Note: the PDK is modified. The flow below ran on IHP SG13G2 with a modified .lib file, in which the cells' delays, pin capacitances and power were randomly rescaled. The results are therefore not those of the original IHP SG13G2. The other PDK files (.lef, .gds, wire RC) are unchanged.

**config.mk**
```make
export PLATFORM = ihp-sg13g2
export DESIGN_NAME = writeback_stage
export DESIGN_NICKNAME = d
export VERILOG_FILES = /design/src/rtl/writeback_stage.sv
export SDC_FILE = /design/constraint.sdc
export NUM_CORES = 1
export LEC_CHECK = 0
export BUFFER_PORTS_ARGS = -buffer_cell sg13g2_buf_2
export CORE_MARGIN = 20
export CORE_UTILIZATION = 52
export CTS_CLUSTER_DIAMETER = 80
export DETAILED_ROUTE_END_ITERATION = 6
export LIB_FILES = /design/modified/sg13g2_stdcell_typ_1p20V_25C.lib
export PLACE_DENSITY = 0.85
export SETUP_SLACK_MARGIN = 0.02
export SYNTH_ARGS = -nofsm -noshare
export SYNTH_HDL_FRONTEND = slang
export SYNTH_SLANG_ARGS = --single-unit
```
**constraint.sdc**
```tcl
create_clock -name clk -period 1.1 [get_ports clk]
set_input_delay 0.275 -clock clk [delete_from_list [all_inputs] [get_ports clk]]
set_output_delay 0.275 -clock clk [all_outputs]
set_load 0.05 [all_outputs]
```
**src/rtl/writeback_stage.sv**
```systemverilog
// Writeback stage: decodes the retiring instruction, extracts and extends load data,
// and presents a one-cycle-registered register-file write with retire information.
module writeback_stage #(
    parameter int XLEN     = 32,
    parameter int RETIRE_W = 32
) (
    input  logic                clk,
    input  logic                rstf,
    input  logic [31:0]         t_instr,
    input  logic                t_instr_valid,
    output logic                t_instr_ready,
    input  logic [XLEN-1:0]     t_pc,
    input  logic [XLEN-1:0]     t_alu_result,
    input  logic [XLEN-1:0]     t_load_data,
    input  logic                i_hold,
    input  logic                i_flush,
    output logic [4:0]          rd,
    output logic [XLEN-1:0]     rd_value,
    output logic                we,
    output logic                retire_valid,
    output logic [XLEN-1:0]     retire_pc,
    output logic [RETIRE_W-1:0] retire_count,
    output logic                o_misaligned,
    output logic                o_illegal
);
    localparam int OFF_W = $clog2(XLEN / 8);

    localparam logic [6:0] OPC_LOAD     = 7'b0000011;
    localparam logic [6:0] OPC_MISC_MEM = 7'b0001111;
    localparam logic [6:0] OPC_OP_IMM   = 7'b0010011;
    localparam logic [6:0] OPC_AUIPC    = 7'b0010111;
    localparam logic [6:0] OPC_OP_IMM32 = 7'b0011011;
    localparam logic [6:0] OPC_STORE    = 7'b0100011;
    localparam logic [6:0] OPC_OP       = 7'b0110011;
    localparam logic [6:0] OPC_LUI      = 7'b0110111;
    localparam logic [6:0] OPC_OP32     = 7'b0111011;
    localparam logic [6:0] OPC_BRANCH   = 7'b1100011;
    localparam logic [6:0] OPC_JALR     = 7'b1100111;
    localparam logic [6:0] OPC_JAL      = 7'b1101111;
    localparam logic [6:0] OPC_SYSTEM   = 7'b1110011;

    logic [6:0]      opcode_s;
    logic [2:0]      funct3_s;
    logic [4:0]      rd_s;
    logic [OFF_W-1:0] off_s;
    logic [OFF_W-1:0] size_mask_s;
    logic [XLEN-1:0] shifted_s;
    logic [XLEN-1:0] load_value_s;
    logic [XLEN-1:0] value_s;
    logic            load_illegal_s;
    logic            load_misaligned_s;
    logic            writes_s;
    logic            illegal_s;
    logic            misaligned_s;
    logic            accept_s;
    logic            unused_s;

    assign opcode_s      = t_instr[6:0];
    assign rd_s          = t_instr[11:7];
    assign funct3_s      = t_instr[14:12];
    assign off_s         = t_alu_result[OFF_W-1:0];
    assign shifted_s     = t_load_data >> {off_s, 3'b000};
    assign t_instr_ready = rstf & ~i_hold;
    assign accept_s      = t_instr_valid & t_instr_ready;
    assign unused_s      = &{1'b0, t_instr[31:15]};

    // Load lane selection, sign/zero extension and access-size alignment mask.
    always_comb begin
        load_value_s   = '0;
        size_mask_s    = '0;
        load_illegal_s = 1'b0;
        case (funct3_s)
            3'b000: load_value_s = XLEN'($signed(shifted_s[7:0]));
            3'b100: load_value_s = XLEN'(shifted_s[7:0]);
            3'b001: begin
                load_value_s = XLEN'($signed(shifted_s[15:0]));
                size_mask_s  = OFF_W'(3'd1);
            end
            3'b101: begin
                load_value_s = XLEN'(shifted_s[15:0]);
                size_mask_s  = OFF_W'(3'd1);
            end
            3'b010: begin
                load_value_s = XLEN'($signed(shifted_s[31:0]));
                size_mask_s  = OFF_W'(3'd3);
            end
            3'b110: begin
                if (XLEN == 64) begin
                    load_value_s = XLEN'(shifted_s[31:0]);
                    size_mask_s  = OFF_W'(3'd3);
                end else begin
                    load_illegal_s = 1'b1;
                end
            end
            3'b011: begin
                if (XLEN == 64) begin
                    load_value_s = t_load_data;
                    size_mask_s  = OFF_W'(3'd7);
                end else begin
                    load_illegal_s = 1'b1;
                end
            end
            default: load_illegal_s = 1'b1;
        endcase
        load_misaligned_s = ~load_illegal_s & ((off_s & size_mask_s) != '0);
    end

    // Opcode decode: source of the rd value and write / fault classification.
    always_comb begin
        writes_s     = 1'b0;
        illegal_s    = 1'b0;
        misaligned_s = 1'b0;
        value_s      = t_alu_result;
        case (opcode_s)
            OPC_OP, OPC_OP_IMM, OPC_LUI, OPC_AUIPC: writes_s = 1'b1;
            OPC_OP32, OPC_OP_IMM32: begin
                if (XLEN == 64) begin
                    writes_s = 1'b1;
                end else begin
                    illegal_s = 1'b1;
                end
            end
            OPC_JAL, OPC_JALR: begin
                writes_s = 1'b1;
                value_s  = t_pc + XLEN'(3'd4);
            end
            OPC_LOAD: begin
                writes_s     = ~load_illegal_s;
                illegal_s    = load_illegal_s;
                misaligned_s = load_misaligned_s;
                value_s      = load_value_s;
            end
            OPC_STORE, OPC_BRANCH, OPC_MISC_MEM, OPC_SYSTEM: writes_s = 1'b0;
            default: illegal_s = 1'b1;
        endcase
    end

    // Output register: flushed or absent instructions leave data outputs holding.
    always_ff @(posedge clk) begin
        if (!rstf) begin
            rd           <= 5'd0;
            rd_value     <= '0;
            we           <= 1'b0;
            retire_valid <= 1'b0;
            retire_pc    <= '0;
            retire_count <= '0;
            o_misaligned <= 1'b0;
            o_illegal    <= 1'b0;
        end else if (accept_s && !i_flush) begin
            rd           <= rd_s;
            rd_value     <= value_s;
            we           <= writes_s & (rd_s != 5'd0) & ~misaligned_s;
            retire_valid <= 1'b1;
            retire_pc    <= t_pc;
            retire_count <= retire_count + RETIRE_W'(1'b1);
            o_misaligned <= misaligned_s;
            o_illegal    <= illegal_s;
        end else begin
            we           <= 1'b0;
            retire_valid <= 1'b0;
            o_misaligned <= 1'b0;
            o_illegal    <= 1'b0;
        end
    end
endmodule

```
**ihp-sg13g2_excerpts/config.mk**
```make
# Some lines of ihp-sg13g2/config.mk
# A value set with ?= is a default, which the design's own settings replace.
export DONT_USE_CELLS += \
sg13g2_lgcp_1 \
sg13g2_sighold \
sg13g2_slgcp_1 \
sg13g2_dfrbp_2
export MIN_ROUTING_LAYER    ?= Metal2
export MAX_ROUTING_LAYER    ?= Metal5
```
**ihp-sg13g2_excerpts/tech.lef**
```lef
# Some lines of ihp-sg13g2/lef/sg13g2_tech.lef
LAYER Metal1
  TYPE ROUTING ;
  DIRECTION HORIZONTAL ;
  PITCH 0.42 ;
  WIDTH 0.16 ;
END Metal1
LAYER Metal2
  TYPE ROUTING ;
  DIRECTION VERTICAL ;
  PITCH 0.48 ;
  WIDTH 0.20 ;
END Metal2
LAYER Metal3
  TYPE ROUTING ;
  DIRECTION HORIZONTAL ;
  PITCH 0.42 ;
  WIDTH 0.20 ;
END Metal3
LAYER Metal4
  TYPE ROUTING ;
  DIRECTION VERTICAL ;
  PITCH 0.48 ;
  WIDTH 0.20 ;
END Metal4
LAYER Metal5
  TYPE ROUTING ;
  DIRECTION HORIZONTAL ;
  PITCH 0.42 ;
  WIDTH 0.20 ;
END Metal5
# Some lines of ihp-sg13g2/lef/sg13g2_stdcell.lef
SITE CoreSite
  CLASS CORE ;
  SIZE 0.48 BY 3.78 ;
END CoreSite
```
**ihp-sg13g2_excerpts/setRC.tcl**
```tcl
# Some lines of ihp-sg13g2/setRC.tcl
# kohm/um and pF/um, for estimates until the routed wires are extracted.
set_layer_rc -layer Metal2 -resistance 2.53519E-03 -capacitance 1.69121E-04
set_layer_rc -layer Metal3 -resistance 1.54329E-03 -capacitance 1.82832E-04
set_layer_rc -layer Metal4 -resistance 6.31424E-04 -capacitance 1.66454E-04
set_layer_rc -layer Metal5 -resistance 6.84051E-04 -capacitance 8.57431E-05
set_wire_rc -signal -resistance 2.07259E-03 -capacitance 1.73072E-04
set_wire_rc -clock -resistance 2.48603E-03 -capacitance 1.44812E-04
```
**ihp-sg13g2_excerpts/modified/cells.lib**
```liberty
/* modified .lib (not the original values) */
/* An excerpt, not the whole library; the values are the modified ones that the flow read. Cells:
   for some kinds of gate, the type with the most instances after synthesis of run 1. Some cells of
   the worst setup path after synthesis of run 1 are included. Delay tables are given for some arcs
   of that path, cut to the rows and columns near its slews and loads. Further tables are examples,
   with their first few index points only. Other cells, attributes and tables are omitted. */
/* /design/modified/sg13g2_stdcell_typ_1p20V_25C.lib (modified) */
library (sg13g2_stdcell_typ_1p20V_25C) {
  delay_model : table_lookup;
  capacitive_load_unit (1,pf);
  leakage_power_unit : "1pW";
  time_unit : "1ns";
  voltage_unit : "1V";
  nom_voltage : 1.2;
  power_lut_template (POWER_7x7ds1) {
    variable_1 : input_transition_time;
    variable_2 : total_output_net_capacitance;
  }
  lu_table_template (TIMING_DELAY_7x7ds1) {
    variable_1 : input_net_transition;
    variable_2 : total_output_net_capacitance;
  }
  power_lut_template (passive_POWER_7x1ds1) {
    variable_1 : input_transition_time;
  }
  cell (sg13g2_a21oi_1) {
    area : 9.072;
    cell_leakage_power : 44.646;
    pin (Y) {
      direction : "output";
      function : "!((A1*A2)+B1)";
      timing () {
        related_pin : "A2";
        timing_sense : negative_unate;
        timing_type : combinational;
        cell_rise (TIMING_DELAY_7x7ds1) {
          index_1 ("0.0186, 0.0966");
          index_2 ("0.001, 0.0234");
          values ( \
            "0.0340662, 0.1156", \
            "0.0515372, 0.136175" \
          );
        }
      }
    }
    pin (A1) {
      direction : "input";
      capacitance : 0.00277281;
    }
    pin (A2) {
      direction : "input";
      capacitance : 0.00280553;
    }
    pin (B1) {
      direction : "input";
      capacitance : 0.00264803;
    }
  }
  cell (sg13g2_and2_1) {
    area : 9.072;
    cell_leakage_power : 56.4201;
    pin (X) {
      direction : "output";
      function : "(A*B)";
    }
    pin (A) {
      direction : "input";
      capacitance : 0.00256799;
    }
    pin (B) {
      direction : "input";
      capacitance : 0.00256148;
    }
  }
  cell (sg13g2_and3_1) {
    area : 12.7008;
    pin (X) {
      direction : "output";
      function : "(A*B*C)";
      timing () {
        related_pin : "C";
        timing_sense : positive_unate;
        timing_type : combinational;
        cell_rise (TIMING_DELAY_7x7ds1) {
          index_1 ("0.0186, 0.0966");
          index_2 ("0.001, 0.0234, 0.039");
          values ( \
            "0.0844321, 0.146226, 0.182393", \
            "0.10824, 0.170569, 0.206656" \
          );
        }
      }
    }
    pin (A) {
      direction : "input";
      capacitance : 0.00256108;
    }
    pin (B) {
      direction : "input";
      capacitance : 0.00253955;
    }
    pin (C) {
      direction : "input";
      capacitance : 0.0025477;
    }
  }
  cell (sg13g2_buf_1) {
    area : 7.2576;
    cell_leakage_power : 79.4282;
    pin (X) {
      direction : "output";
      function : "A";
    }
    pin (A) {
      direction : "input";
      capacitance : 0.00205968;
    }
  }
  cell (sg13g2_buf_2) {
    area : 9.072;
    pin (X) {
      direction : "output";
      function : "A";
      timing () {
        related_pin : "A";
        timing_sense : positive_unate;
        timing_type : combinational;
        cell_fall (TIMING_DELAY_7x7ds1) {
          index_1 ("0.0186, 0.0966");
          index_2 ("0.001, 0.0468");
          values ( \
            "0.0347972, 0.0698638", \
            "0.0554774, 0.0912849" \
          );
        }
      }
    }
    pin (A) {
      direction : "input";
      capacitance : 0.00238353;
    }
  }
  cell (sg13g2_dfrbpq_1) {
    area : 48.9888;
    cell_leakage_power : 316.52;
    pin (Q) {
      direction : "output";
      function : "IQ";
      timing () {
        related_pin : "CLK";
        timing_sense : non_unate;
        timing_type : rising_edge;
        cell_rise (TIMING_DELAY_7x7ds1) {
          index_1 ("0.0186, 0.0966");
          index_2 ("0.039, 0.0648, 0.108, 0.18");
          values ( \
            "0.2066, 0.262659, 0.355902, 0.51126", \
            "0.236445, 0.292224, 0.385528, 0.540985" \
          );
        }
      }
    }
    pin (CLK) {
      direction : "input";
      capacitance : 0.00268659;
      internal_power () {
        rise_power (passive_POWER_7x1ds1) {
          index_1 ("0.0186, 0.0966");
          values ( \
            "0.00894791, 0.00863501" \
          );
        }
      }
    }
    pin (D) {
      direction : "input";
      capacitance : 0.00137703;
    }
    pin (RESET_B) {
      direction : "input";
      capacitance : 0.00493406;
    }
    ff (IQ,IQN) {
      clear : "RESET_B'";
      clocked_on : "CLK";
      next_state : "D";
    }
  }
  cell (sg13g2_inv_1) {
    area : 5.4432;
    cell_leakage_power : 28.9815;
    pin (Y) {
      direction : "output";
      function : "!(A)";
      timing () {
        related_pin : "A";
        timing_sense : negative_unate;
        timing_type : combinational;
        cell_rise (TIMING_DELAY_7x7ds1) {
          index_1 ("0.0186, 0.0966, 0.174");
          index_2 ("0.001, 0.0234");
          values ( \
            "0.0222099, 0.0916887", \
            "0.0430201, 0.137569", \
            "0.053416, 0.173912" \
          );
        }
      }
    }
    pin (A) {
      direction : "input";
      capacitance : 0.00361299;
    }
  }
  cell (sg13g2_mux2_1) {
    area : 18.144;
    cell_leakage_power : 169.974;
    pin (X) {
      direction : "output";
      function : "(!S*A0)+(S*A1)";
      timing () {
        related_pin : "A0";
        timing_sense : positive_unate;
        timing_type : combinational;
        cell_rise (TIMING_DELAY_7x7ds1) {
          index_1 ("0.0186, 0.0966");
          index_2 ("0.001, 0.0234, 0.039");
          values ( \
            "0.0653205, 0.123709, 0.160411", \
            "0.0946831, 0.153347, 0.190128" \
          );
        }
      }
    }
    pin (A0) {
      direction : "input";
      capacitance : 0.00236347;
    }
    pin (A1) {
      direction : "input";
      capacitance : 0.00245192;
    }
    pin (S) {
      direction : "input";
      capacitance : 0.00429276;
    }
  }
  cell (sg13g2_nand3_1) {
    area : 9.072;
    cell_leakage_power : 41.8487;
    pin (Y) {
      direction : "output";
      function : "!(A*B*C)";
      timing () {
        related_pin : "C";
        timing_sense : negative_unate;
        timing_type : combinational;
        cell_fall (TIMING_DELAY_7x7ds1) {
          index_1 ("0.0186, 0.0966, 0.174");
          index_2 ("0.001, 0.0234");
          values ( \
            "0.0480069, 0.161711", \
            "0.06963, 0.187961", \
            "0.0839068, 0.210154" \
          );
        }
      }
      internal_power () {
        related_pin : "C";
        rise_power (POWER_7x7ds1) {
          index_1 ("0.0186, 0.0966");
          index_2 ("0.001, 0.0234, 0.039");
          values ( \
            "0.00298031, 0.00299542, 0.00294522", \
            "0.00271127, 0.00286021, 0.00285286" \
          );
        }
      }
    }
    pin (A) {
      direction : "input";
      capacitance : 0.00359971;
    }
    pin (B) {
      direction : "input";
      capacitance : 0.00376186;
    }
    pin (C) {
      direction : "input";
      capacitance : 0.00372396;
    }
  }
  cell (sg13g2_nor2_1) {
    area : 7.2576;
    cell_leakage_power : 42.291;
    pin (Y) {
      direction : "output";
      function : "!(A+B)";
    }
    pin (A) {
      direction : "input";
      capacitance : 0.00288865;
    }
    pin (B) {
      direction : "input";
      capacitance : 0.00277311;
    }
  }
  cell (sg13g2_nor4_2) {
    area : 21.7728;
    pin (Y) {
      direction : "output";
      function : "!(A+B+C+D)";
      timing () {
        related_pin : "B";
        timing_sense : negative_unate;
        timing_type : combinational;
        cell_rise (TIMING_DELAY_7x7ds1) {
          index_1 ("0.0186, 0.0966, 0.174");
          index_2 ("0.001, 0.0468");
          values ( \
            "0.0915057, 0.32784", \
            "0.113324, 0.350801", \
            "0.127524, 0.369062" \
          );
        }
      }
    }
    pin (A) {
      direction : "input";
      capacitance : 0.00547094;
    }
    pin (B) {
      direction : "input";
      capacitance : 0.0054313;
    }
    pin (C) {
      direction : "input";
      capacitance : 0.00538846;
    }
    pin (D) {
      direction : "input";
      capacitance : 0.00525727;
    }
  }
  cell (sg13g2_o21ai_1) {
    area : 9.072;
    cell_leakage_power : 97.5128;
    pin (Y) {
      direction : "output";
      function : "!((A1+A2)*B1)";
      timing () {
        related_pin : "A1";
        timing_sense : negative_unate;
        timing_type : combinational;
        cell_rise (TIMING_DELAY_7x7ds1) {
          index_1 ("0.0186, 0.0966");
          index_2 ("0.001, 0.0234");
          values ( \
            "0.0494627, 0.165484", \
            "0.0705577, 0.189464" \
          );
        }
      }
      internal_power () {
        related_pin : "B1";
        rise_power (POWER_7x7ds1) {
          index_1 ("0.0186, 0.0966, 0.174");
          index_2 ("0.001, 0.0234, 0.039");
          values ( \
            "0.00119104, 0.00155222, 0.00154686", \
            "0.00108318, 0.00138622, 0.00141363", \
            "0.00118746, 0.00128449, 0.00138039" \
          );
        }
      }
    }
    pin (A1) {
      direction : "input";
      capacitance : 0.00333783;
    }
    pin (A2) {
      direction : "input";
      capacitance : 0.00330719;
    }
    pin (B1) {
      direction : "input";
      capacitance : 0.00317753;
    }
  }
  cell (sg13g2_or4_1) {
    area : 14.5152;
    cell_leakage_power : 83.153;
    pin (X) {
      direction : "output";
      function : "(A+B+C+D)";
      timing () {
        related_pin : "A";
        timing_sense : positive_unate;
        timing_type : combinational;
        cell_rise (TIMING_DELAY_7x7ds1) {
          index_1 ("0.0186, 0.0966, 0.174");
          index_2 ("0.001, 0.0234, 0.039");
          values ( \
            "0.0398545, 0.0809427, 0.107012", \
            "0.0652717, 0.10627, 0.132348", \
            "0.0828354, 0.124562, 0.150545" \
          );
        }
      }
    }
    pin (A) {
      direction : "input";
      capacitance : 0.00238082;
    }
    pin (B) {
      direction : "input";
      capacitance : 0.00229738;
    }
    pin (C) {
      direction : "input";
      capacitance : 0.00226724;
    }
    pin (D) {
      direction : "input";
      capacitance : 0.00219171;
    }
  }
  cell (sg13g2_tiehi) {
    area : 7.2576;
    cell_leakage_power : 42.9689;
    pin (L_HI) {
      direction : "output";
      function : "1";
    }
  }
  cell (sg13g2_xnor2_1) {
    area : 14.5152;
    cell_leakage_power : 109.07;
    pin (Y) {
      direction : "output";
      function : "!(A^B)";
      timing () {
        related_pin : "A";
        timing_sense : non_unate;
        timing_type : combinational;
        cell_rise (TIMING_DELAY_7x7ds1) {
          index_1 ("0.0186, 0.0966, 0.174");
          index_2 ("0.001, 0.0234");
          values ( \
            "0.0380773, 0.13049", \
            "0.0573565, 0.153008", \
            "0.069333, 0.172457" \
          );
        }
      }
    }
    pin (A) {
      direction : "input";
      capacitance : 0.00483474;
    }
    pin (B) {
      direction : "input";
      capacitance : 0.00437595;
    }
  }
}
```
The following results are with the modified .lib, not the original.
**After elaboration in Yosys (flattened, before gate mapping)**

Index checks and enable logic that the tools add are counted.

- Output and inout bits: 106
- Bits in registers: 105
- Bits of input ports: 133

- Multiplexer cells: 8
- Equal/unequal tests: 15
- Add/sub/neg operators: 2
- Reduce and logical (&&, ||, !) cells: 11
- Bitwise logic cells: 8
- Shifts and indexed selects: 1

Operator list:

| cell | count |
|---|---|
| 32-bit one-hot mux with 5 select lines | 1 |
| 32-bit one-hot mux with 2 select lines | 1 |
| 32-bit by 1-bit adder with 32-bit output, second input constant | 1 |
| 32-bit by 3-bit adder with 32-bit output, second input constant | 1 |
| 32-bit by 5-bit >> shifter with 32-bit output | 1 |
| 7-bit == test, second input constant | 4 |
| 7-bit by 6-bit == test with 1-bit output, second input constant | 3 |
| 7-bit by 5-bit == test with 1-bit output, second input constant | 2 |
| 10-bit OR reduction | 1 |
| 7-bit by 2-bit == test with 1-bit output, second input constant | 1 |
| 7-bit by 4-bit == test with 1-bit output, second input constant | 1 |
| 3-bit == test, second input constant | 2 |
| 6-bit OR reduction | 1 |
| 1-bit AND | 5 |
| 5-bit nonzero test | 1 |
| 5-bit OR reduction | 1 |
| 1-bit one-hot mux with 2 select lines | 2 |
| 2-bit one-hot mux with 2 select lines | 1 |
| 2-bit OR reduction | 2 |
| 3-bit by 1-bit == test with 1-bit output, second input constant | 1 |
| 3-bit by 2-bit == test with 1-bit output, second input constant | 1 |
| 3-bit zero test | 1 |
| 1-bit two-way mux | 3 |
| 2-bit AND | 1 |
| 5 further kinds | 6 |

**Longest topological paths before layout**

Gate-level depths: netlist of run 1.

- Depth after elaboration: 9
- Mapped depth: 9
- Gate-level depth less buffers: 6

**Worst setup path before layout of run 1**

OpenSTA, ideal clock, no wires.

- Path type: register to register
- Start point: register retire_count[16]
- End point: register retire_count[31]
- Slack: 34 ps
- Cell stages (with the launch flop): 8
- Data required time: 1008 ps
- Arrival time: 974 ps
- Path buffers: 1
- Path through: dfrbpq_1 and4_1 and3_1 nand3_1 buf_2 nor4_2 nand3_1 a21oi_1

- Longest elaborated chain between the ends: 1

RTL lines:

| item | line | text |
|---|---|---|
| start, declared | 22 | `output logic [RETIRE_W-1:0] retire_count,` |
| start signal, assigned | 155 | `retire_count <= retire_count + RETIRE_W'(1'b1);` |
| 32-bit by 1-bit adder with 32-bit output | 155 |  |

No other way between the ends.
A chain may end at the register's enable or synchronous reset.

**Worst setup path after layout of run 1**

- Start point: register retire_count[18]
- End point: register retire_count[27]

Same word-level chain as after synthesis.

**Use of the excerpt's cells after synthesis of run 1**

Cells by type:

| cell | count | area (um^2) |
|---|---|---|
| dfrbpq_1 | 105 | 5143.8 |
| o21ai_1 | 77 | 698.5 |
| nand3_1 | 68 | 616.9 |
| nor2_1 | 55 | 399.2 |
| inv_1 | 49 | 266.7 |
| buf_1 | 46 | 333.8 |
| xnor2_1 | 38 | 551.6 |
| a21oi_1 | 38 | 344.7 |
| and2_1 | 15 | 136.1 |
| buf_2 | 14 | 127.0 |
| mux2_1 | 13 | 235.9 |
| or4_1 | 5 | 72.6 |
| and3_1 | 5 | 63.5 |
| nor4_2 | 4 | 87.1 |
| tiehi | 1 | 7.3 |
| types not in the excerpt (19) | 221 | 2335.9 |
| total | 754 | 11420.6 |

**Cell delays on the worst setup path before layout of run 1**

OpenSTA, ideal clock, no wires.

- Path type: register to register
- Launch clock arrival: 0.0000 ns

Arc by arc:

| cell | timing arc | edge in and out | slew at the input (ns) | fanout | output load (pF) | arc delay (ns) |
|---|---|---|---|---|---|---|
| dfrbpq_1 | CLK to Q | rise to rise | 0.0000 | 5 | 0.0653 | 0.2568 |
| and4_1 | B to X | rise to rise | 0.2115 | 3 | 0.0102 | 0.1840 |
| and3_1 | C to X | rise to rise | 0.0573 | 3 | 0.0114 | 0.1251 |
| nand3_1 | C to Y | rise to fall | 0.0557 | 1 | 0.0023 | 0.0652 |
| buf_2 | A to X | fall to fall | 0.0634 | 8 | 0.0255 | 0.0657 |
| nor4_2 | B to Y | fall to rise | 0.0298 | 3 | 0.0109 | 0.1457 |
| nand3_1 | C to Y | rise to fall | 0.1355 | 1 | 0.0028 | 0.0864 |
| a21oi_1 | A2 to Y | fall to rise | 0.0593 | 1 | 0.0014 | 0.0446 |

- Arrival time: 0.9735 ns
- Data required time: 1.0078 ns
- Slack: 0.0342 ns

The following results are with the modified .lib, not the original.
==> results of run 1 <==
stage by stage:
step	setup slack, ns	util	hold slack, ns	power, uW
global placement	0.0167	0.679	0.206	5240
finish	0.0700	0.720	0.216	8800
detailed placement	0.00698	0.679	0.213	5260
floorplan	0.0342	-	0.305	4880
CTS	0.0675	0.718	0.217	8810
global route	0.00514	0.720	0.178	9080
synthesized netlist by cell type (3+ instances only):
cell type / instances
dfrbpq_1: 105
o21ai_1: 77
nand3_1: 68
nand2_1: 66
nor2_1: 55
inv_1: 49
buf_1: 46
a21oi_1: 38
xnor2_1: 38
a22oi_1: 28
a221oi_1: 19
xor2_1: 17
nor3_1: 16
and2_1: 15
nand4_1: 15
a21o_1: 14
buf_2: 14
mux2_1: 13
nor2b_1: 9
nand2b_1: 8
nor4_1: 8
and3_1: 5
or4_1: 5
nor4_2: 4
and4_1: 3
buf_8: 3
nand3b_1: 3
nor3_2: 3
or2_1: 3
or3_1: 3
critical path, stage by stage (launching register included):
cell and delay [ns]:
dfrbpq_1 0.16, and4_1 0.16, and3_2 0.14, nand3_1 0.08
buf_4 0.06, buf_1 0.06, nand3b_1 0.13, xor2_1 0.10
nor2_1 0.05
flip-flops by register name, summed over array words and instances (netlist names):
| register | flops |
|---|---|
| o_illegal | 1 |
| o_misaligned | 1 |
| rd | 5 |
| rd_value | 32 |
| retire_count | 32 |
| retire_pc | 32 |
| retire_valid | 1 |
| we | 1 |
where the power goes:
group	switching [uW]	total (uW)	internal (uW)
Clock	1090	3530	2440
Sequential	37.4	4350	4310
Combinational	597	923	326
Total	1720	8800	7070
cell type report:
class | instances | area (um^2)
Clock buffer | 24 | 813
Fill cell | 993 | 5950
Inverter | 49 | 267
Multi-Input combinational cell | 535 | 5460
Sequential cell | 105 | 5150
Tie cell | 105 | 762
Timing Repair Buffer | 329 | 2830
metal layers:
layer	GRT usage	vias up
Metal1	-	3378
Metal2	0.305	3028
Metal3	0.181	235
Metal4	0.00189	4
Metal5	0	-
path summary, 6_finish.rpt:
kind	from	to	slack (ns)	cells after the start
hold reg to reg	rd_value[29]	rd_value[29]	0.22	2
hold / removal	rd_value[29]	rd_value[29]	0.22	2
setup / recovery	retire_count[18]	retire_count[27]	0.07	8
setup reg to reg	retire_count[18]	retire_count[27]	0.07	8
cell families after synthesis:
kind of cell,count (synthesis),synth area share
AND/OR/NAND/NOR,291,0.230
AO/OA/AOI/OAI,176,0.158
buffers and inverters,113,0.0712
flip-flops,105,0.450
XOR/XNOR,55,0.0699
multiplexers,13,0.0207
other,1,0.000635
layout by cell type, fill, tap and decap left out, drive strengths merged:
cell type    n
xor2        17
and4         3
and2        15
nor4        12
nor2b        9
nor3        19
or3          3
or2          4
a22oi       28
or4          5
a221oi      19
nand2b       8
buf        353
mux2        13
inv         49
nand3       68
nand2       66
nand3b       3
dfrbpq     105
a21oi       38
nor2        56
and3         5
xnor2       38
o21ai       77
nand4       15
a21o        14
tiehi      105
repair_timing:
item	in CTS	in global routing
gates cloned	0	0
hold endpoints to repair	0	0
setup endpoints to repair	2	5
pin swaps	1	4
setup buffers	1	4
resized for setup	0	4
==> impl_metrics.json, run 1 <==
{
  "clk_latency_ns": 0.17,
  "wl_per_cell_um": 27.7,
  "synth_cell_types": 34,
  "num_vias": 6645,
  "min_period_ns": 1.03,
  "violations": "max-fanout violations",
  "dr.first_iter.drc_count": 514,
  "highest_layer": "Metal5",
  "synthTopCellsByArea": "dfrbpq_1, o21ai_1, nand3_1",
  "ys_seq_area_frac": 0.450,
  "rsz0062_at_grt": "yes",
  "fp.dieH_um": 188,
  "die_w_um": 188,
  "post_layout_nonfiller_instances": 1147,
  "slew_viol_final": 0,
  "route.metal4.wl_um": 1680,
  "dr.pass1.iters": 5,
  "arrival_ns": 1.10,
  "hpwlAfterDp_um": 26000,
  "drt-total-wl_um": 31800,
  "nets": 1275,
  "netlist_area_mm2": 0.0114,
  "metal2_length_um": 16300,
  "synth-seq-cells": 105,
  "fmax_ghz": 0.971,
  "antenna_found_initial": 0,
  "clock_skew_ns": 0.00563,
  "design_area_mm2": 0.0153,
  "status": "complete, but fails checks",
  "netlist_instances": 754,
  "taps": 0,
  "ys.warnings.count": 1,
  "synthFlopType": "dfrbpq_1",
  "fin_crit_sh": 0.936,
  "cts-buffers-inserted": 17,
  "post-synth-top-area-cell": "dfrbpq_1",
  "cts_tree": "built",
  "io_buffers": 221,
  "fin_tns_setup_ns": 0,
  "ant_nets": 0,
  "grt_pass1_wl_um": 46900,
  "fanout_violations": 1,
  "min_path_type": "reg -> reg",
  "clock_path_buffers": 2,
  "n_antenna_cell": 0,
  "cts_sinks": 105,
  "grt_usage": 0.118,
  "critPathKind": "reg -> reg",
  "core_mm2": 0.0212,
  "drive_gt1_frac": 0.238,
  "gp_congestion": 0.605,
  "wl_metal3_um": 13800,
  "cap_violations": 0,
  "clk_pin_slew_ns": 0.01,
  "maxSlewHeadroom": 0.916,
  "synth_top_area_frac": 0.450,
  "setup_viol": 0,
  "worst_slew_pin_slew_ns": 0.211,
  "grt_max_degree": 17,
  "cts_hold_buf": 0,
  "setup.worst_path.end_class": "register",
  "area_growth_pct": 33.8,
  "dieArea_mm2": 0.0354,
  "cts_max_level": 4,
  "syn_area_per_cell_um2": 15.1,
  "grt_pass1_vias": 6518,
  "p_per_area_mw_per_mm2": 576,
  "placedCellCount": 1118,
  "hold_viol_final": 0,
  "io-pin-count": 239,
  "grt-ovfl-total": 0,
  "power_leakage_uw": 0.325,
  "ir_drop_mv": 23.6,
  "start_util": 0.538,
  "root_buffer": "buf_8",
  "placed_cell_area_mm2": 0.0144,
  "crit_fanout": 5,
  "cp.required_ns": 1.17,
  "viasPerCell": 5.79,
  "rows": 38,
  "critPathLaunchType": "register",
  "drc": 0
}
Note: power is estimated with default switching activity, not from simulation.
==> run 2, diff against run 1 <==
--- a/config.mk
+++ b/config.mk
@@ -6,12 +6,13 @@
 export NUM_CORES = 1
 export LEC_CHECK = 0
 export BUFFER_PORTS_ARGS = -buffer_cell sg13g2_buf_2
+export CORE_ASPECT_RATIO = 0.5
 export CORE_MARGIN = 20
-export CORE_UTILIZATION = 52
+export CORE_UTILIZATION = 33
 export CTS_CLUSTER_DIAMETER = 80
 export DETAILED_ROUTE_END_ITERATION = 6
 export LIB_FILES = /design/modified/sg13g2_stdcell_typ_1p20V_25C.lib
-export PLACE_DENSITY = 0.85
+export PLACE_DENSITY = 0.59
 export SETUP_SLACK_MARGIN = 0.02
 export SYNTH_ARGS = -nofsm -noshare
 export SYNTH_HDL_FRONTEND = slang
The following results are with the modified .lib, not the original.
==> impl_metrics.json, run 2 (synthesis results as in run 1) <==
{
  "min_period_ns": 0.975,
  "grt_usage": 0.0814,
  "dr.pass1.iters": 4,
  "clk_pin_slew_ns": 0.01,
  "nets": 1273,
  "critPathBufInv": 2,
  "fin_tns_setup_ns": 0,
  "post_cts.repair.setup_buffers": 0,
  "clock_skew_ns": 0.00362,
  "wl_metal3_um": 12100,
  "fanout_violations": 1,
  "critPathLaunchType": "register",
  "maxSlewHeadroom": 0.925,
  "power_uw": 8870,
  "rsz0062_at_grt": "no",
  "taps": 0,
  "dieArea_mm2": 0.0520,
  "swShare": 0.202,
  "worst_slew_pin_slew_ns": 0.187,
  "p_per_area_mw_per_mm2": 581,
  "rows": 34,
  "utilization": 0.452,
  "crit_chain": "and4_1 -> and3_1 -> nand3_1 -> buf_2 -> nor4_2 -> buf_1 -> a21o_1 -> a21oi_1",
  "metal2_length_um": 19700,
  "grt-ovfl-total": 0,
  "cap_violations": 0,
  "drc": 0,
  "crit_slowest_cell": "dfrbpq_1",
  "crit_path_max_incr_delay_ns": 0.17,
  "arrival_ns": 1.04,
  "ir_drop_mv": 12.5,
  "path_delay_family": "simple AND/OR/NAND/NOR gates",
  "critPathKind": "reg -> reg",
  "power_leakage_uw": 0.885,
  "antenna_found_initial": 0,
  "grt_max_degree": 17,
  "min_path_type": "reg -> reg",
  "io_buffers": 221,
  "setup.worst_path.end_class": "register",
  "cts_sinks": 105,
  "grt_pass1_wl_um": 47600,
  "cts_tree": "built",
  "crit_fanout": 8,
  "io-pin-count": 239,
  "hold_viol_final": 0,
  "register_area_mm2": 0.00514,
  "setup_viol": 0,
  "viasPerCell": 5.69,
  "post_cts_resize_count": 0,
  "final_common_cell": "buf_2",
  "post_layout_nonfiller_instances": 1145,
  "root_buffer": "buf_8",
  "clock_path_buffers": 2,
  "n_antenna_cell": 0,
  "clk_latency_ns": 0.15,
  "violations": "max-fanout violations",
  "core_mm2": 0.0337,
  "reg_top3": "rd_value x32, retire_count x32, retire_pc x32",
  "power_frac_clock": 0.405,
  "dr.first_iter.drc_count": 358,
  "fmax_ghz": 1.03,
  "drive_gt1_frac": 0.233,
  "power.switching_uw": 1790,
  "fillerInstances": 2101,
  "wl_per_cell_um": 28.8,
  "grt_pass1_vias": 6443,
  "hpwlAfterDp_um": 27800,
  "cts_hold_buf": 0,
  "multi_input_area_mm2": 0.00546,
  "power_frac_seq": 0.489,
  "start_util": 0.338,
  "fp.dieH_um": 172,
  "cp.required_ns": 1.16,
  "fin_crit_sh": 0.886,
  "ant_nets": 0,
  "num_vias": 6516,
  "route.metal4.wl_um": 1210,
  "die_w_um": 303,
  "internal_power_uw": 7080,
  "final_cell_mix": "buf_2, dfrbpq_1, tiehi, buf_1, o21ai_1",
  "cts-buffers-inserted": 17,
  "gp_congestion": 0.533,
  "cts_max_level": 4,
  "fin_hold_ws_ns": 0.213,
  "slew_viol_final": 0,
  "pwr-share-comb": 0.105,
  "drt-total-wl_um": 33000,
  "placedCellCount": 1121,
  "status": "complete, but fails checks",
  "area_growth_pct": 33.7
}
[run 2: cell count changes in the layout (fill, tap and decap cells not counted)]
| cell | change |
|---|---|
| and3_1 | +1 |
| dfrbpq_1 | +2 |
| dfrbpq_2 | -2 |
| buf_2 | -5 |
| buf_1 | +1 |
| buf_4 | +2 |
| and3_2 | -1 |
[run 2: tightest hold or removal path: stages (launching register included)]
cell and delay, ns:
dfrbpq_1 0.13, a21oi_1 0.04, a21oi_1 0.02
[run 2: through the flow]
| step | worst slack (ns) | cell area (um^2) |
|---|---|---|
| detailed placement | -0.0216 | 14500 |
| finish | 0.125 | 15300 |
| global route | 0.0347 | 15300 |
| floorplan | 0.0342 | 12200 |
| CTS | 0.107 | 15300 |
| global placement | 0.00169 | 14500 |
[run 2: cell type report]
| cell class | count | area share |
|---|---|---|
| multi-input combinational | 535 | 0.357 |
| sequential | 105 | 0.337 |
| timing repair buffer | 327 | 0.185 |
| clock buffer | 24 | 0.0532 |
| tie | 105 | 0.0499 |
| inverter | 49 | 0.0175 |
[run 2: path summary, 6_finish.rpt]
kind | startpoint | end | slack (ns) | cells after the start
max | retire_count[16] | retire_count[31] | 0.13 | 8
min reg2reg | rd_value[29] | rd_value[29] | 0.21 | 2
min | rd_value[29] | rd_value[29] | 0.21 | 2
max reg2reg | retire_count[16] | retire_count[31] | 0.13 | 8
[run 2: per-layer routing]
metal,share of wire,vias to the layer above,GRT usage
Metal5,0.00039,-,0
Metal4,0.037,2,0.00137
Metal3,0.37,164,0.109
Metal2,0.60,2983,0.231
Metal1,-,3367,-
[run 2: power by group through the flow]
stage	clock network [uW]	logic, uW	registers, uW
6_report	3600	936	4340
5_1_grt	3800	1010	4350
4_1_cts	3670	929	4340
3_5_place_dp	0	926	4360
3_3_place_gp	0	920	4360
2_1_floorplan	0	357	4530
==> run 3, diff against run 2 <==
--- a/config.mk
+++ b/config.mk
@@ -7,7 +7,6 @@
 export LEC_CHECK = 0
 export BUFFER_PORTS_ARGS = -buffer_cell sg13g2_buf_2
 export CORE_ASPECT_RATIO = 0.5
-export CORE_MARGIN = 20
 export CORE_UTILIZATION = 33
 export CTS_CLUSTER_DIAMETER = 80
 export DETAILED_ROUTE_END_ITERATION = 6
The following results are with the modified .lib, not the original.
==> impl_metrics.json, run 3 (synthesis results as in run 1) <==
{
  "status": "complete, but fails checks",
  "violations": "max-fanout violations",
  "grt_usage": 0.0839,
  "utilization": 0.452,
  "cts_hold_buf": 0,
  "hold_viol_final": 0,
  "maxSlewHeadroom": 0.914,
  "io-pin-count": 239,
  "cap_violations": 0,
  "fin_crit_sh": 0.896,
  "setup_viol": 0,
  "power_leakage_uw": 0.883,
  "critPathLaunchType": "register",
  "cts-buffers-inserted": 17,
  "drive_gt1_frac": 0.238,
  "crit_fanout": 8,
  "critPathKind": "reg -> reg",
  "grt_pass1_wl_um": 47500,
  "die_w_um": 298,
  "fmax_ghz": 1.01,
  "slew_viol_final": 0,
  "drt-total-wl_um": 32400,
  "grt_max_degree": 17,
  "fillerInstances": 2113,
  "rsz0062_at_grt": "no",
  "antenna_found_initial": 0,
  "reg_top3": "rd_value x32, retire_count x32, retire_pc x32",
  "rows": 34,
  "timing.rr.end": "retire_count[31]",
  "regToRegStartpoint": "retire_count[16]",
  "cp.required_ns": 1.16,
  "cts_tree": "built",
  "final_common_cell": "buf_2",
  "nets": 1271,
  "dr.pass1.iters": 5,
  "cts_sinks": 105,
  "dieArea_mm2": 0.0496,
  "crit_chain": "and4_1 -> and3_2 -> nand3_1 -> buf_2 -> nor4_2 -> buf_1 -> a21o_1 -> a21oi_1",
  "fp.dieH_um": 167,
  "area_growth_pct": 33.4,
  "n_antenna_cell": 0,
  "clock_path_buffers": 2,
  "r2r_slack_ns": 0.11,
  "min_path_type": "reg -> reg",
  "worst_slew_pin_slew_ns": 0.215,
  "cts_max_level": 4,
  "num_vias": 6513,
  "core_mm2": 0.0337,
  "fin_tns_setup_ns": 0,
  "final_cell_mix": "buf_2, dfrbpq_1, tiehi, buf_1, o21ai_1",
  "ir_drop_mv": 20.7,
  "gp_congestion": 0.511,
  "grt-ovfl-total": 0,
  "grt_pass1_vias": 6510,
  "start_util": 0.338,
  "p_per_area_mw_per_mm2": 581,
  "clk_latency_ns": 0.15,
  "io_buffers": 221,
  "dr.first_iter.drc_count": 367,
  "taps": 0,
  "rr_worst_depth": 8,
  "setup.worst_path.end_class": "register",
  "arrival_ns": 1.05,
  "cp-startpoint": "retire_count[16]",
  "viasPerCell": 5.70,
  "min_period_ns": 0.986,
  "crit_end": "retire_count[31]",
  "wl_per_cell_um": 28.4,
  "clock_skew_ns": 0.00250,
  "crit_path_max_incr_delay_ns": 0.17,
  "hpwlAfterDp_um": 27100,
  "crit_slowest_cell": "dfrbpq_1",
  "drc": 0,
  "root_buffer": "buf_8",
  "ant_nets": 0,
  "clk_pin_slew_ns": 0.02,
  "fanout_violations": 1
}
## run 3: critical path: cells and delay by family, from the launching register on
kind	cells	cell delay [ns]
buf+inv	2	0.14
flops	1	0.17
simple gates	4	0.50
compound gates	2	0.09
## run 3: through the flow
stage / hold WS, ns / setup slack [ns] / power [uW] / instance area (um^2) / instances
3_3_place_gp: 0.210 / 0.0102 / 5270 / 14400 / 1118
3_5_place_dp: 0.214 / 0.0123 / 5290 / 14400 / 1118
6_report: 0.214 / 0.114 / 8860 / 15200 / 1143
5_1_grt: 0.226 / 0.0381 / 9170 / 15200 / 1143
2_1_floorplan: 0.305 / 0.0342 / 4880 / 12200 / 858
4_1_cts: 0.218 / 0.0754 / 8930 / 15200 / 1142
## run 3: how the worst min path moves through the flow
stage,startpoint,end,slack [ns],depth (start not counted)
2_1_floorplan,rd_value[29],rd_value[29],0.30,2
3_3_place_gp,rd_value[29],rd_value[29],0.21,2
3_5_place_dp,rd_value[30],rd_value[30],0.21,2
5_1_grt,rd_value[3],rd_value[3],0.23,2
4_1_cts,rd_value[30],rd_value[30],0.22,2
6_report,rd_value[29],rd_value[29],0.21,2
## run 3: what timing repair did
action,in CTS,in global routing
setup buffers,0,1
endpoints found under the hold margin,0,0
gates resized for setup,0,2
endpoints found under the setup margin,0,3
## run 3: layer usage
metal | share of wire | wire length [um] | track usage
Metal2 | 0.59 | 19100 | 0.232
Metal3 | 0.37 | 12000 | 0.115
Metal4 | 0.039 | 1250 | 0.00190
Metal5 | 0 | 0 | 0
## run 3: area by class of cell
class                           instances  area (um^2)  area share
Clock buffer                           24          813      0.0533
Inverter                               49          267      0.0175
Multi-Input combinational cell        535         5460       0.358
Sequential cell                       105         5140       0.338
Tie cell                              105          762      0.0500
Timing Repair Buffer                  325         2800       0.183
## run 3: power breakdown
part           total (uW)  internal (uW)  switching, uW
clock                3580           2440           1140
combinational         930            326            605
sequential           4340           4310           33.0
